### config.mk
export PLATFORM = asap7
export DESIGN_NAME = code_lock
export DESIGN_NICKNAME = d
export VERILOG_FILES = /design/src/rtl/code_lock.sv
export SDC_FILE = /design/constraint.sdc
export NUM_CORES = 1
export LEC_CHECK = 0
export BUFFER_PORTS_ARGS = -buffer_cell BUFx2_ASAP7_75t_R
export CAP_MARGIN = 20
export CORE_MARGIN = 1
export CORE_UTILIZATION = 35
export CORNER = BC
export DETAILED_ROUTE_END_ITERATION = 12
export SLEW_MARGIN = 5
export SYNTH_ARGS = -nofsm -noshare
export SYNTH_HDL_FRONTEND = slang
export SYNTH_SLANG_ARGS = --single-unit
### constraint.sdc
# times in ps, capacitances in fF
create_clock -name clk -period 410 [get_ports clk]
set_clock_uncertainty 20 [all_clocks]
set_input_delay 41 -clock clk [delete_from_list [all_inputs] [get_ports clk]]
set_output_delay 41 -clock clk [all_outputs]
set_load 1 [all_outputs]
### src/rtl/code_lock.sv
// code_lock: four-button combination lock front end.
// Synchronises and debounces raw buttons, collects a 4-digit entry,
// checks it against CODE and pulses pass/fail. Too many consecutive
// failures lock out all input for LOCK_CYCLES.
module code_lock #(
  parameter int unsigned DEB_CYCLES  = 1000000,
  parameter logic [7:0]  CODE        = 8'h1B,
  parameter int unsigned MAX_TRIES   = 3,
  parameter int unsigned LOCK_CYCLES = 500000000
) (
  input  logic       clk,
  input  logic       reset,
  input  logic [3:0] btn,
  output logic       pass,
  output logic       fail,
  output logic       locked,
  output logic [2:0] digits,
  output logic [1:0] tries
);

  localparam int unsigned DCW = (DEB_CYCLES > 1) ? $clog2(DEB_CYCLES) : 1;
  localparam int unsigned LCW = (LOCK_CYCLES > 1) ? $clog2(LOCK_CYCLES) : 1;
  localparam logic [DCW-1:0] DEB_LAST  = DCW'(DEB_CYCLES - 1);
  localparam logic [LCW-1:0] LOCK_LAST = LCW'(LOCK_CYCLES - 1);
  localparam logic [1:0]     TRY_LIM   = 2'(MAX_TRIES);

  typedef enum logic [1:0] {IDLE, CHECK, LOCK} state_t;

  // two-flop synchroniser, then accepted (debounced) level and its history
  logic [3:0]     sync_p0;
  logic [3:0]     sync_p1;
  logic [3:0]     level;
  logic [3:0]     level_prev;
  logic [DCW-1:0] deb_cnt [4];

  // press detection
  logic [3:0] rise;
  logic       press;
  logic [1:0] press_digit;

  // FSM state and next-state values
  state_t         state, state_d;
  logic [7:0]     entry, entry_d;
  logic [2:0]     digits_d;
  logic [1:0]     tries_d;
  logic [1:0]     tries_inc;
  logic           pass_d, fail_d, locked_d;
  logic [LCW-1:0] lock_cnt, lock_cnt_d;

  // Bring the asynchronous buttons into the clk domain.
  always_ff @(posedge clk) begin
    if (reset) begin
      sync_p0 <= '0;
      sync_p1 <= '0;
    end else begin
      sync_p0 <= btn;
      sync_p1 <= sync_p0;
    end
  end

  // Accept a new level only after it has differed for DEB_CYCLES cycles in a row.
  always_ff @(posedge clk) begin
    if (reset) begin
      for (int i = 0; i < 4; i++) deb_cnt[i] <= '0;
      level      <= '0;
      level_prev <= '0;
    end else begin
      level_prev <= level;
      for (int i = 0; i < 4; i++) begin
        if (sync_p1[i] == level[i]) begin
          deb_cnt[i] <= '0;
        end else if (deb_cnt[i] == DEB_LAST) begin
          level[i]   <= sync_p1[i];
          deb_cnt[i] <= '0;
        end else begin
          deb_cnt[i] <= deb_cnt[i] + DCW'(1);
        end
      end
    end
  end

  // A press is a single rising accepted level; simultaneous rises cancel out.
  always_comb begin
    rise        = level & ~level_prev;
    press       = (rise != 4'd0) && ((rise & (rise - 4'd1)) == 4'd0);
    press_digit = 2'd0;
    for (int i = 0; i < 4; i++) begin
      if (rise[i]) press_digit = 2'(i);
    end
  end

  // Next-state and registered-output values for entry, check and lockout.
  always_comb begin
    state_d    = state;
    entry_d    = entry;
    digits_d   = digits;
    tries_d    = tries;
    pass_d     = 1'b0;
    fail_d     = 1'b0;
    locked_d   = locked;
    lock_cnt_d = lock_cnt;
    tries_inc  = tries + 2'd1;
    case (state)
      IDLE: begin
        if (press) begin
          entry_d  = {entry[5:0], press_digit};
          digits_d = digits + 3'd1;
          if (digits == 3'd3) state_d = CHECK;
        end
      end
      CHECK: begin
        digits_d = 3'd0;
        if (entry == CODE) begin
          pass_d  = 1'b1;
          tries_d = 2'd0;
          state_d = IDLE;
        end else begin
          fail_d  = 1'b1;
          tries_d = tries_inc;
          state_d = (tries_inc == TRY_LIM) ? LOCK : IDLE;
        end
      end
      LOCK: begin
        // locked rises on the first LOCK cycle; counting starts once it is high
        locked_d = 1'b1;
        if (locked) begin
          if (lock_cnt == LOCK_LAST) begin
            locked_d   = 1'b0;
            tries_d    = 2'd0;
            lock_cnt_d = '0;
            state_d    = IDLE;
          end else begin
            lock_cnt_d = lock_cnt + LCW'(1);
          end
        end
      end
      default: state_d = IDLE;
    endcase
  end

  // FSM state and output registers.
  always_ff @(posedge clk) begin
    if (reset) begin
      state    <= IDLE;
      entry    <= '0;
      digits   <= '0;
      tries    <= '0;
      pass     <= 1'b0;
      fail     <= 1'b0;
      locked   <= 1'b0;
      lock_cnt <= '0;
    end else begin
      state    <= state_d;
      entry    <= entry_d;
      digits   <= digits_d;
      tries    <= tries_d;
      pass     <= pass_d;
      fail     <= fail_d;
      locked   <= locked_d;
      lock_cnt <= lock_cnt_d;
    end
  end

endmodule

### asap7_excerpts/config.mk
# From asap7/config.mk (excerpt)
# The design's config.mk overrides what is set with ?=.
export DONT_USE_CELLS          = *x1p*_ASAP7* *xp*_ASAP7*
export DONT_USE_CELLS          += SDF* ICG*
export PLACE_DENSITY ?= 0.60
export MIN_ROUTING_LAYER       ?= M2
export MIN_CLK_ROUTING_LAYER   ?= M4
export MAX_ROUTING_LAYER       ?= M7
### asap7_excerpts/tech.lef
# From asap7/lef/asap7_tech_1x_201209.lef (excerpt)
LAYER M1
  TYPE ROUTING ;
  DIRECTION VERTICAL ;
  PITCH 0.036 ;
  WIDTH 0.018 ;
END M1
LAYER M2
  TYPE ROUTING ;
  DIRECTION HORIZONTAL ;
  WIDTH 0.018 ;
  PITCH 0.045 0.036 ;
END M2
LAYER M3
  TYPE ROUTING ;
  DIRECTION VERTICAL ;
  PITCH 0.036 ;
  WIDTH 0.018 ;
END M3
LAYER M4
  TYPE ROUTING ;
  DIRECTION HORIZONTAL ;
  PITCH 0.048 ;
  WIDTH 0.024 ;
END M4
LAYER M5
  TYPE ROUTING ;
  DIRECTION VERTICAL ;
  PITCH 0.048 ;
  WIDTH 0.024 ;
END M5
LAYER M6
  TYPE ROUTING ;
  DIRECTION HORIZONTAL ;
  PITCH 0.064 ;
  WIDTH 0.032 ;
END M6
LAYER M7
  TYPE ROUTING ;
  DIRECTION VERTICAL ;
  PITCH 0.064 ;
  WIDTH 0.032 ;
  TYPE ROUTING ;
  DIRECTION VERTICAL ;
END M7
# From asap7/lef/asap7sc7p5t_28_R_1x_220121a.lef (excerpt)
SITE asap7sc7p5t
  CLASS CORE ;
  SIZE 0.054 BY 0.270 ;
END asap7sc7p5t
### asap7_excerpts/setRC.tcl
# From asap7/setRC.tcl (excerpt)
# kohm/um and fF/um, for estimates until the routed wires are extracted.
set_layer_rc -layer M2 -resistance 4.62311E-02 -capacitance 1.84542E-01
set_layer_rc -layer M3 -resistance 3.63251E-02 -capacitance 1.53955E-01
set_layer_rc -layer M4 -resistance 2.03083E-02 -capacitance 1.89434E-01
set_layer_rc -layer M5 -resistance 1.93005E-02 -capacitance 1.71593E-01
set_layer_rc -layer M6 -resistance 1.18619E-02 -capacitance 1.76146E-01
set_layer_rc -layer M7 -resistance 1.25311E-02 -capacitance 1.47030E-01
set_wire_rc -signal -resistance 3.23151E-02 -capacitance 1.73323E-01
set_wire_rc -clock -resistance 5.13971E-02 -capacitance 1.44549E-01
### asap7_excerpts/cells.lib
/* An excerpt, not the whole library; the values are those that the flow read. Cells: for some kinds
   of gate, the type with the most total area after synthesis. It also covers part of the worst
   setup path after layout. Delay tables are given for some arcs of that path. Where several tables
   fit an arc's edges, the slowest sets its delay; tables that set no delay on this path are left
   out. Further tables are examples, with their first few index points only. Units and nominal
   conditions, the same in each file, are given once. Everything else is left out. */
/* asap7/lib/NLDM/asap7sc7p5t_SIMPLE_RVT_FF_nldm_211120.lib.gz */
library (asap7sc7p5t_SIMPLE_RVT_FF_nldm_250407) {
  delay_model : table_lookup;
  capacitive_load_unit (1,ff);
  leakage_power_unit : "1pW";
  time_unit : "1ps";
  voltage_unit : "1V";
  nom_temperature : 0;
  nom_voltage : 0.77;
  operating_conditions (FF_0.77_0) {
    process : 1;
    temperature : 0;
    voltage : 0.77;
  }
  lu_table_template (delay_template_7x7) {
    variable_1 : input_net_transition;
    variable_2 : total_output_net_capacitance;
  }
  power_lut_template (power_template_7x7) {
    variable_1 : input_transition_time;
    variable_2 : total_output_net_capacitance;
  }
  cell (AND3x1_ASAP7_75t_R) {
    area : 0.08748;
    cell_leakage_power : 64.4823;
    leakage_power () {
      value : 64.4823;
    }
    pin (Y) {
      direction : output;
      function : "(A * B * C)";
      internal_power () {
        related_pin : "C";
        rise_power (power_template_7x7) {
          index_1 ("5, 10, 20");
          index_2 ("0.72, 1.44, 2.88");
          values ( \
            "0.362125, 0.371959, 0.383826", \
            "0.351447, 0.361175, 0.373079", \
            "0.34154, 0.347904, 0.358508" \
          );
        }
      }
    }
    pin (A) {
      direction : input;
      capacitance : 0.653322;
    }
    pin (B) {
      direction : input;
      capacitance : 0.612447;
    }
    pin (C) {
      direction : input;
      capacitance : 0.645417;
    }
  }
  cell (NAND2x1_ASAP7_75t_R) {
    area : 0.08748;
    cell_leakage_power : 73.0228;
    leakage_power () {
      value : 73.0228;
    }
    pin (Y) {
      direction : output;
      function : "(!A) + (!B)";
    }
    pin (A) {
      direction : input;
      capacitance : 1.07898;
    }
    pin (B) {
      direction : input;
      capacitance : 1.08055;
    }
  }
  cell (NOR2x1_ASAP7_75t_R) {
    area : 0.08748;
    pin (Y) {
      direction : output;
      function : "(!A * !B)";
      timing () {
        related_pin : "B";
        timing_sense : negative_unate;
        timing_type : combinational;
        cell_rise (delay_template_7x7) {
          index_1 ("5, 10, 20, 40, 80, 160, 320");
          index_2 ("0.72, 1.44, 2.88, 5.76, 11.52, 23.04, 46.08");
          values ( \
            "5.97304, 7.93538, 11.7201, 19.1487, 33.8854, 63.3077, 122.093", \
            "7.35075, 9.4301, 13.2457, 20.7021, 35.4657, 64.9064, 123.721", \
            "9.11875, 11.9025, 16.3684, 23.8618, 38.6546, 68.128, 126.977", \
            "11.4874, 15.1058, 20.9371, 30.0901, 45.1159, 74.5354, 133.43", \
            "14.5919, 19.3293, 27.0275, 39.0425, 57.5385, 87.6138, 146.398", \
            "18.7822, 24.9336, 34.8863, 50.7146, 75.1764, 112.421, 172.605", \
            "24.3169, 32.3296, 45.2711, 65.9873, 98.0907, 147.468, 222.148" \
          );
        }
      }
    }
    pin (A) {
      direction : input;
      capacitance : 1.08944;
    }
    pin (B) {
      direction : input;
      capacitance : 1.10419;
    }
  }
  cell (OR3x1_ASAP7_75t_R) {
    area : 0.08748;
    cell_leakage_power : 72.8067;
    leakage_power () {
      value : 72.8067;
    }
    pin (Y) {
      direction : output;
      function : "(A) + (B) + (C)";
    }
    pin (A) {
      direction : input;
      capacitance : 0.653695;
    }
    pin (B) {
      direction : input;
      capacitance : 0.613187;
    }
    pin (C) {
      direction : input;
      capacitance : 0.646268;
    }
  }
  cell (XNOR2x2_ASAP7_75t_R) {
    area : 0.16038;
    pin (Y) {
      direction : output;
      function : "(A * B) + (!A * !B)";
      timing () {
        related_pin : "B";
        timing_sense : positive_unate;
        timing_type : combinational;
        when : "A";
        cell_fall (delay_template_7x7) {
          index_1 ("5, 10, 20, 40, 80, 160, 320");
          index_2 ("1.44, 2.88, 5.76, 11.52, 23.04, 46.08, 92.16");
          values ( \
            "18.5556, 21.1323, 25.3791, 32.741, 46.4499, 73.3183, 126.796", \
            "19.6256, 22.1997, 26.4508, 33.8155, 47.5385, 74.4036, 127.917", \
            "21.7624, 24.3224, 28.5867, 35.9604, 49.671, 76.5394, 130.043", \
            "25.3359, 27.9874, 32.3153, 39.7537, 53.5082, 80.3912, 133.878", \
            "30.6542, 33.412, 37.9114, 45.5117, 59.3799, 86.2842, 139.796", \
            "38.554, 41.5482, 46.2848, 54.0755, 68.0214, 95.04, 148.613", \
            "50.3182, 53.627, 58.7544, 66.9824, 81.3142, 108.373, 161.947" \
          );
        }
      }
    }
    pin (A) {
      direction : input;
      capacitance : 1.08224;
    }
    pin (B) {
      direction : input;
      capacitance : 1.01434;
    }
  }
  cell (XOR2x2_ASAP7_75t_R) {
    area : 0.16038;
    cell_leakage_power : 157.72;
    leakage_power () {
      value : 157.72;
    }
    pin (Y) {
      direction : output;
      function : "(A * !B) + (!A * B)";
    }
    pin (A) {
      direction : input;
      capacitance : 0.995826;
    }
    pin (B) {
      direction : input;
      capacitance : 1.08174;
    }
  }
}
/* asap7/lib/NLDM/asap7sc7p5t_SEQ_RVT_FF_nldm_220123.lib */
library (asap7sc7p5t_SEQ_RVT_FF_nldm_220123) {
  power_lut_template (passive_power_template_7x1) {
    variable_1 : input_transition_time;
  }
  cell (DFFHQNx1_ASAP7_75t_R) {
    area : 0.2916;
    leakage_power () {
      value : 150.698;
    }
    pin (QN) {
      direction : output;
      function : "IQN";
    }
    pin (CLK) {
      direction : input;
      capacitance : 0.52201;
      internal_power () {
        when : "(!D * !QN)";
        fall_power (passive_power_template_7x1) {
          index_1 ("5, 10");
          values ( \
            "0.729938, 0.724046" \
          );
        }
      }
    }
    pin (D) {
      direction : input;
      capacitance : 0.62135;
    }
    ff (IQN,IQNN) {
      clocked_on : "CLK";
      next_state : "!D";
    }
  }
}
# After elaboration in Yosys (flattened, before gate mapping)
# Memory sizes are Yosys's and may differ from the RTL's.
# Cells that the tools add are included.
# totals
register_bits,63
mem_bits_rw,80
input_bits,6
output_inout_bits,8
wordCells,155
n_memories,1
# op_classes
add_sub_neg,8
eq_ne,18
mux,77
n_bitwise,20
reduce_logical,16
# mem_list
memory,depth,word_bits,rd,rd_ports_with_merged_regs,wr,line,source
deb_cnt,4,20,4,0,4,34,logic [DCW-1:0] deb_cnt [4];
# ops
op,count
2-to-1 mux 20 bit,12
"adder 20 x 1 -> 20 bit, second input constant",4
"equality test 20 bit, second input constant",4
2-to-1 mux 1 bit,51
"adder 29 x 1 -> 29 bit, second input constant",1
"equality test 29 bit, second input constant",1
2-to-1 mux 29 bit,1
2-to-1 mux 2 bit,9
AND reduction 2 bit,7
OR 1 bit,12
AND 4 bit,2
"equality test 8 x 5 -> 1 bit, second input constant",1
"!= test 2 bit, second input constant",4
one-hot mux 2 bit (3 select lines),1
one-hot mux 3 bit (2 select lines),1
NOT 1 bit,5
equality test 1 bit,4
"equality test 2 bit, second input constant",2
logical NOT 4 bit,1
NOT 4 bit,1
one-hot mux 2 bit (2 select lines),1
AND reduction 4 bit,1
nonzero test 2 bit,2
nonzero test 4 bit,1
other kinds (10),10

# Longest topological paths before layout
# depth
depth_word,8
depth_mapped,7
depth_no_buf,5

# Worst setup path before layout
# Ideal clock, no wire load.
# synth_timing
path_type,reg-to-reg
start,memory deb_cnt[1][0] in the netlist's numbering
end,memory deb_cnt[1][17] in the netlist's numbering
setup_ps,15.0
t_arrival_ps,216.3
required_time_ps,375.0
slack_ps,158.6
stages_incl_launch_ff,8
path_buffers,2
synth_period_minus_slack_ps,251.4
path_cell_list,DFFHQNx1 OR5x1 BUFx2 OR3x1 BUFx3 OR5x1 XOR2x2 AND2x2
# synth_rtl
element,line
"start, declared",34

# Worst setup path in the final report
# layout_timing
start,register lock_cnt[0]
end,register lock_cnt[15]
# layout_between
elab_chain_cells,2
word_cells_on_any_way,3
classes_between,add/sub: 1; eq/ne: 1; mux: 1
# layout_lines
element,line,source
"start, declared",48,"logic [LCW-1:0] lock_cnt, lock_cnt_d;"
"start signal, assigned",160,lock_cnt <= lock_cnt_d;
adder 29 x 1 -> 29 bit or equality test 29 bit (tied branches),"133, 127",
2-to-1 mux 29 bit (*),127,if (lock_cnt == LOCK_LAST) begin
# Every way passes the cells marked *; elsewhere a longest branch is shown, timed or not.
# A chain may end at the register's enable or synchronous reset.

# Cells and area after synthesis, for the excerpt's cell types
# synth_cell_usage
cell_type,count,total_area_um2
DFFHQNx1,143,41.699
AND3x1,83,7.261
NAND2x1,64,5.599
XOR2x2,28,4.491
OR3x1,48,4.199
NOR2x1,15,1.312
XNOR2x2,4,0.642
other types (28),282,27.192
total,667,92.393

# Worst setup path after layout, arc by arc
# Extracted parasitics: loads include the wires, and delays are computed at the effective capacitance, not at the whole load.
# layout_launch
path_type,reg-to-reg
launch_clock_arrival_ps,60.7
# layout_path_arcs
cell_type,arc,edges,input_wire_delay_ps,input_transition_ps,fanout,load_fF,cell_delay_ps
DFFHQNx1,CLK -> QN,rise -> fall,0.0,12.1,4,4.05,47.1
OR4x1,A -> Y,fall -> fall,0.2,31.5,2,1.94,32.7
OR4x1,D -> Y,fall -> fall,0.3,17.0,23,18.79,71.5
OR5x1,C -> Y,fall -> fall,3.9,105.7,7,7.34,64.8
XNOR2x2,B -> Y,fall -> fall,0.6,47.5,1,1.46,26.3
NOR2x1,B -> Y,fall -> rise,0.2,9.3,1,0.70,7.1
# layout_capture
t_arrival_ps,315.5
required_time_ps,437.4
slack_ps,122.0

==> results.txt <==
Synth Cell Area: 92.4 um2
FF-to-FF End: lock_cnt[15]
Die Span Y: 18.2 um
Critical R2R Launch: lock_cnt[0]
crit path DAT: 315 ps
final setup fails: 0
Internal Power: 936 uW
antenna violation net count after detailed routing: 0
Iter 0 DRT Violations: 164
Tot Pwr: 1190 uW
most frequent cells in the layout: DFFHQNx1 (143), AND3x1 (83), NAND2x1 (64)
grt M2 use: 0.115
FF-to-FF path depth: 5
sequential power share: 0.447
class of the worst hold path: in2reg
CP bufs+invs: 0
WL M4: 63 um
Slew Limit Fails: 0
reg2reg setup slack: 122 ps
vias in the first global route: 5574
synth-to-layout area growth: 10.6%
startpoint types: flip-flop
Syn Nets: 673
M3 Use GR: 0.110
HPWL after DPL: 958 um
outcome: complete, no violations
cell family with most CP delay: simple AND/OR/NAND/NOR gates
global-route wire length before repair: 2.44 mm
hold_sp: reset
M4 usage: 0.0142
CTS root buffer: BUFx4
M3 wire len: 741 um
compound-gate portion of the synthesized area: 0.0958
total track usage: 0.0525
busiest layer in global routing: M2
synth top area cells: DFFHQNx1 (45%), AND3x1 (7.9%), NAND2x1 (6.1%)
maximum fanout along the worst path: 23
core footprint: 258 um2
Worst Path Required: 437 ps
Synth warnings: 1
Synth async-reset ratio: 0
Mapped Cells: 667
GP Congestion: 0.528
Post-Route WL: 1.41 mm
die span in x: 18.2 um
Period minus WS final: 288 ps
hold path endpoint: sync_p1[0]
#FFs+latches synth: 143
WL/cell: 1.73 um
cell mode on critical path: OR4x1
later-pin clock latency in the skew report: 62 ps
synthesized-area fraction occupied by adder cells: 0
total gr overflow: 0
M2 Wirelength: 579 um
share of cells above drive strength 1: 0.272
Starting Density: 0.358
slowest CP cell: OR4x1
CP peak stage delay: 72 ps
Worst Tran Pin Value: 121 ps
Avg Inst Size Synth: 0.139 um2
fraction of synthesized cell area in xor and xnor cells: 0.0555
relative slew slack: 0.622
die area: 333 um2
Vias: 5742
post-synth cell types: 35
worst vdd ir: 3300 uV
CTS Buf Count: 17
Hold Path Stages: 3
maxcap violations: 0
CTS Buffer Depth: 2
n_diodes: 0
area fraction of the dominant cell type after synthesis: 0.451
post-route setup TNS: 0 ps
CP Class: reg2reg
num rows: 59
most common cell after layout, fill and taps aside: DFFHQNx1
Clk network pwr share: 0.537
main combinational cell family by area after synthesis: simple AND/OR/NAND/NOR gates
Pre-Repair DR Iteration Count: 4
TritonCTS sink count: 143
nets: 692
largest net degree at the start of global routing: 27
clock slew at reported path FFs: 12 ps
postcts setup bufs: 0
Comb pwr share: 0.016
register area share after synthesis: 0.451
CTS tree: built
P_sw: 251 uW
Simple-Gate Fraction of Synth Area: 0.357
Final Hold Fails: 0
period utilization: 0.703
RSZ-0062 raised after global routing: false
io pins: 14
cell taking the most area after synthesis: DFFHQNx1
Post-synth top flop: DFFHQNx1
H-tree Lvls: 4
Net Sw Frac: 0.211
critical path capture point type: flip-flop
Pwr Density: 11600 mW/mm2
Port Buffers: 13
FMAX: 3470 MHz
Cell Chain, Critical Path: OR4x1 > OR4x1 > OR5x1 > XNOR2x2 > NOR2x1
DR vias/cell: 7.03
leakage: 0.0636 uW
drt drc: 0
-- worst register-to-register path: stages, from the launching register on --
cell,delay (ps)
DFFHQNx1,47
OR4x1,33
OR4x1,72
OR5x1,69
XNOR2x2,27
NOR2x1,7
-- kinds of logic (layout without fill, tap and decap cells) --
| group | Yosys count | count (layout) |
|---|---|---|
| AND/OR/NAND/NOR | 355 | 355 |
| flip-flops | 143 | 143 |
| AO/OA/AOI/OAI | 71 | 71 |
| buffers and inverters | 66 | 98 |
| XOR/XNOR | 32 | 32 |
-- metal layers --
metal | part of all wire | up-vias
M1 | - | 2407
M2 | 0.41 | 3128
M3 | 0.52 | 178
M4 | 0.045 | 29
M5 | 0.020 | 0
M6 | 0 | 0
M7 | 0 | -
-- worst max path at each step --
stage	start	endpoint	cells past startpoint
final	lock_cnt[0]	lock_cnt[15]	5
after global routing	lock_cnt[0]	lock_cnt[15]	5
after CTS	lock_cnt[0]	lock_cnt[15]	5
after detailed placement	lock_cnt[0]	lock_cnt[19]	5
after global placement	lock_cnt[0]	lock_cnt[19]	5
after floorplan	deb_cnt[1][0]	deb_cnt[1][17]	7
-- sequential cells by signal, indices dropped and copies added, names as in the netlist --
signal / cells
deb_cnt: 80
lock_cnt: 29
entry: 8
level: 4
level_prev: 4
sync_p0: 4
sync_p1: 4
digits: 3
state: 2
tries: 2
fail: 1
locked: 1
pass: 1
-- power groups by stage --
stage	sequential, uW	clock, uW	combinational [uW]
floorplan	548	0	14.2
global placement	548	0	16.4
detailed placement	548	0	16.5
CTS	531	644	19.3
global route	531	661	20.2
finish	531	637	19.0
-- stage by stage --
| stage | util | setup WS, ps | hold slack, ps | cells | area [um2] |
|---|---|---|---|---|---|
| after CTS | 0.396 | 125 | 5.79 | 817 | 102 |
| after detailed placement | 0.368 | 126 | 13.1 | 772 | 94.8 |
| after floorplan | - | 159 | 12.8 | 667 | 92.4 |
| after global placement | 0.368 | 129 | 13.2 | 772 | 94.8 |
| final | 0.396 | 122 | 7.37 | 817 | 102 |
| after global routing | 0.396 | 115 | 5.30 | 817 | 102 |
-- Yosys cell counts (3+ instances only) --
| cell | instances |
|---|---|
| OR5x1 | 22 |
| BUFx3 | 4 |
| NOR2x1 | 15 |
| OR2x2 | 22 |
| OA211x2 | 22 |
| OR4x1 | 40 |
| DFFHQNx1 | 143 |
| AND2x2 | 40 |
| NAND2x1 | 64 |
| BUFx2 | 23 |
| AND4x1 | 7 |
| AOI211x1 | 7 |
| INVx1 | 39 |
| OA21x2 | 5 |
| AND3x1 | 83 |
| OAI21x1 | 25 |
| XOR2x2 | 28 |
| OR3x1 | 48 |
| XNOR2x2 | 4 |
| AO21x1 | 3 |
-- what timing repair did --
item / 4_1_cts / 5_1_grt
hold buffers: 13 / 0
endpoints found under the hold margin: 17 / 0
gates resized for setup: 0 / 0
-- area by class of cell --
cell class / count / area [um2]
Multi-Input combinational cell: 458 / 47.0
Tap cell: 118 / 3.44
Sequential cell: 143 / 41.7
Clock inverter: 9 / 0.948
Fill cell: 1166 / 156
Timing Repair Buffer: 27 / 1.98
Inverter: 39 / 1.71
Clock buffer: 23 / 5.47
(Power assumes the default switching activity.)
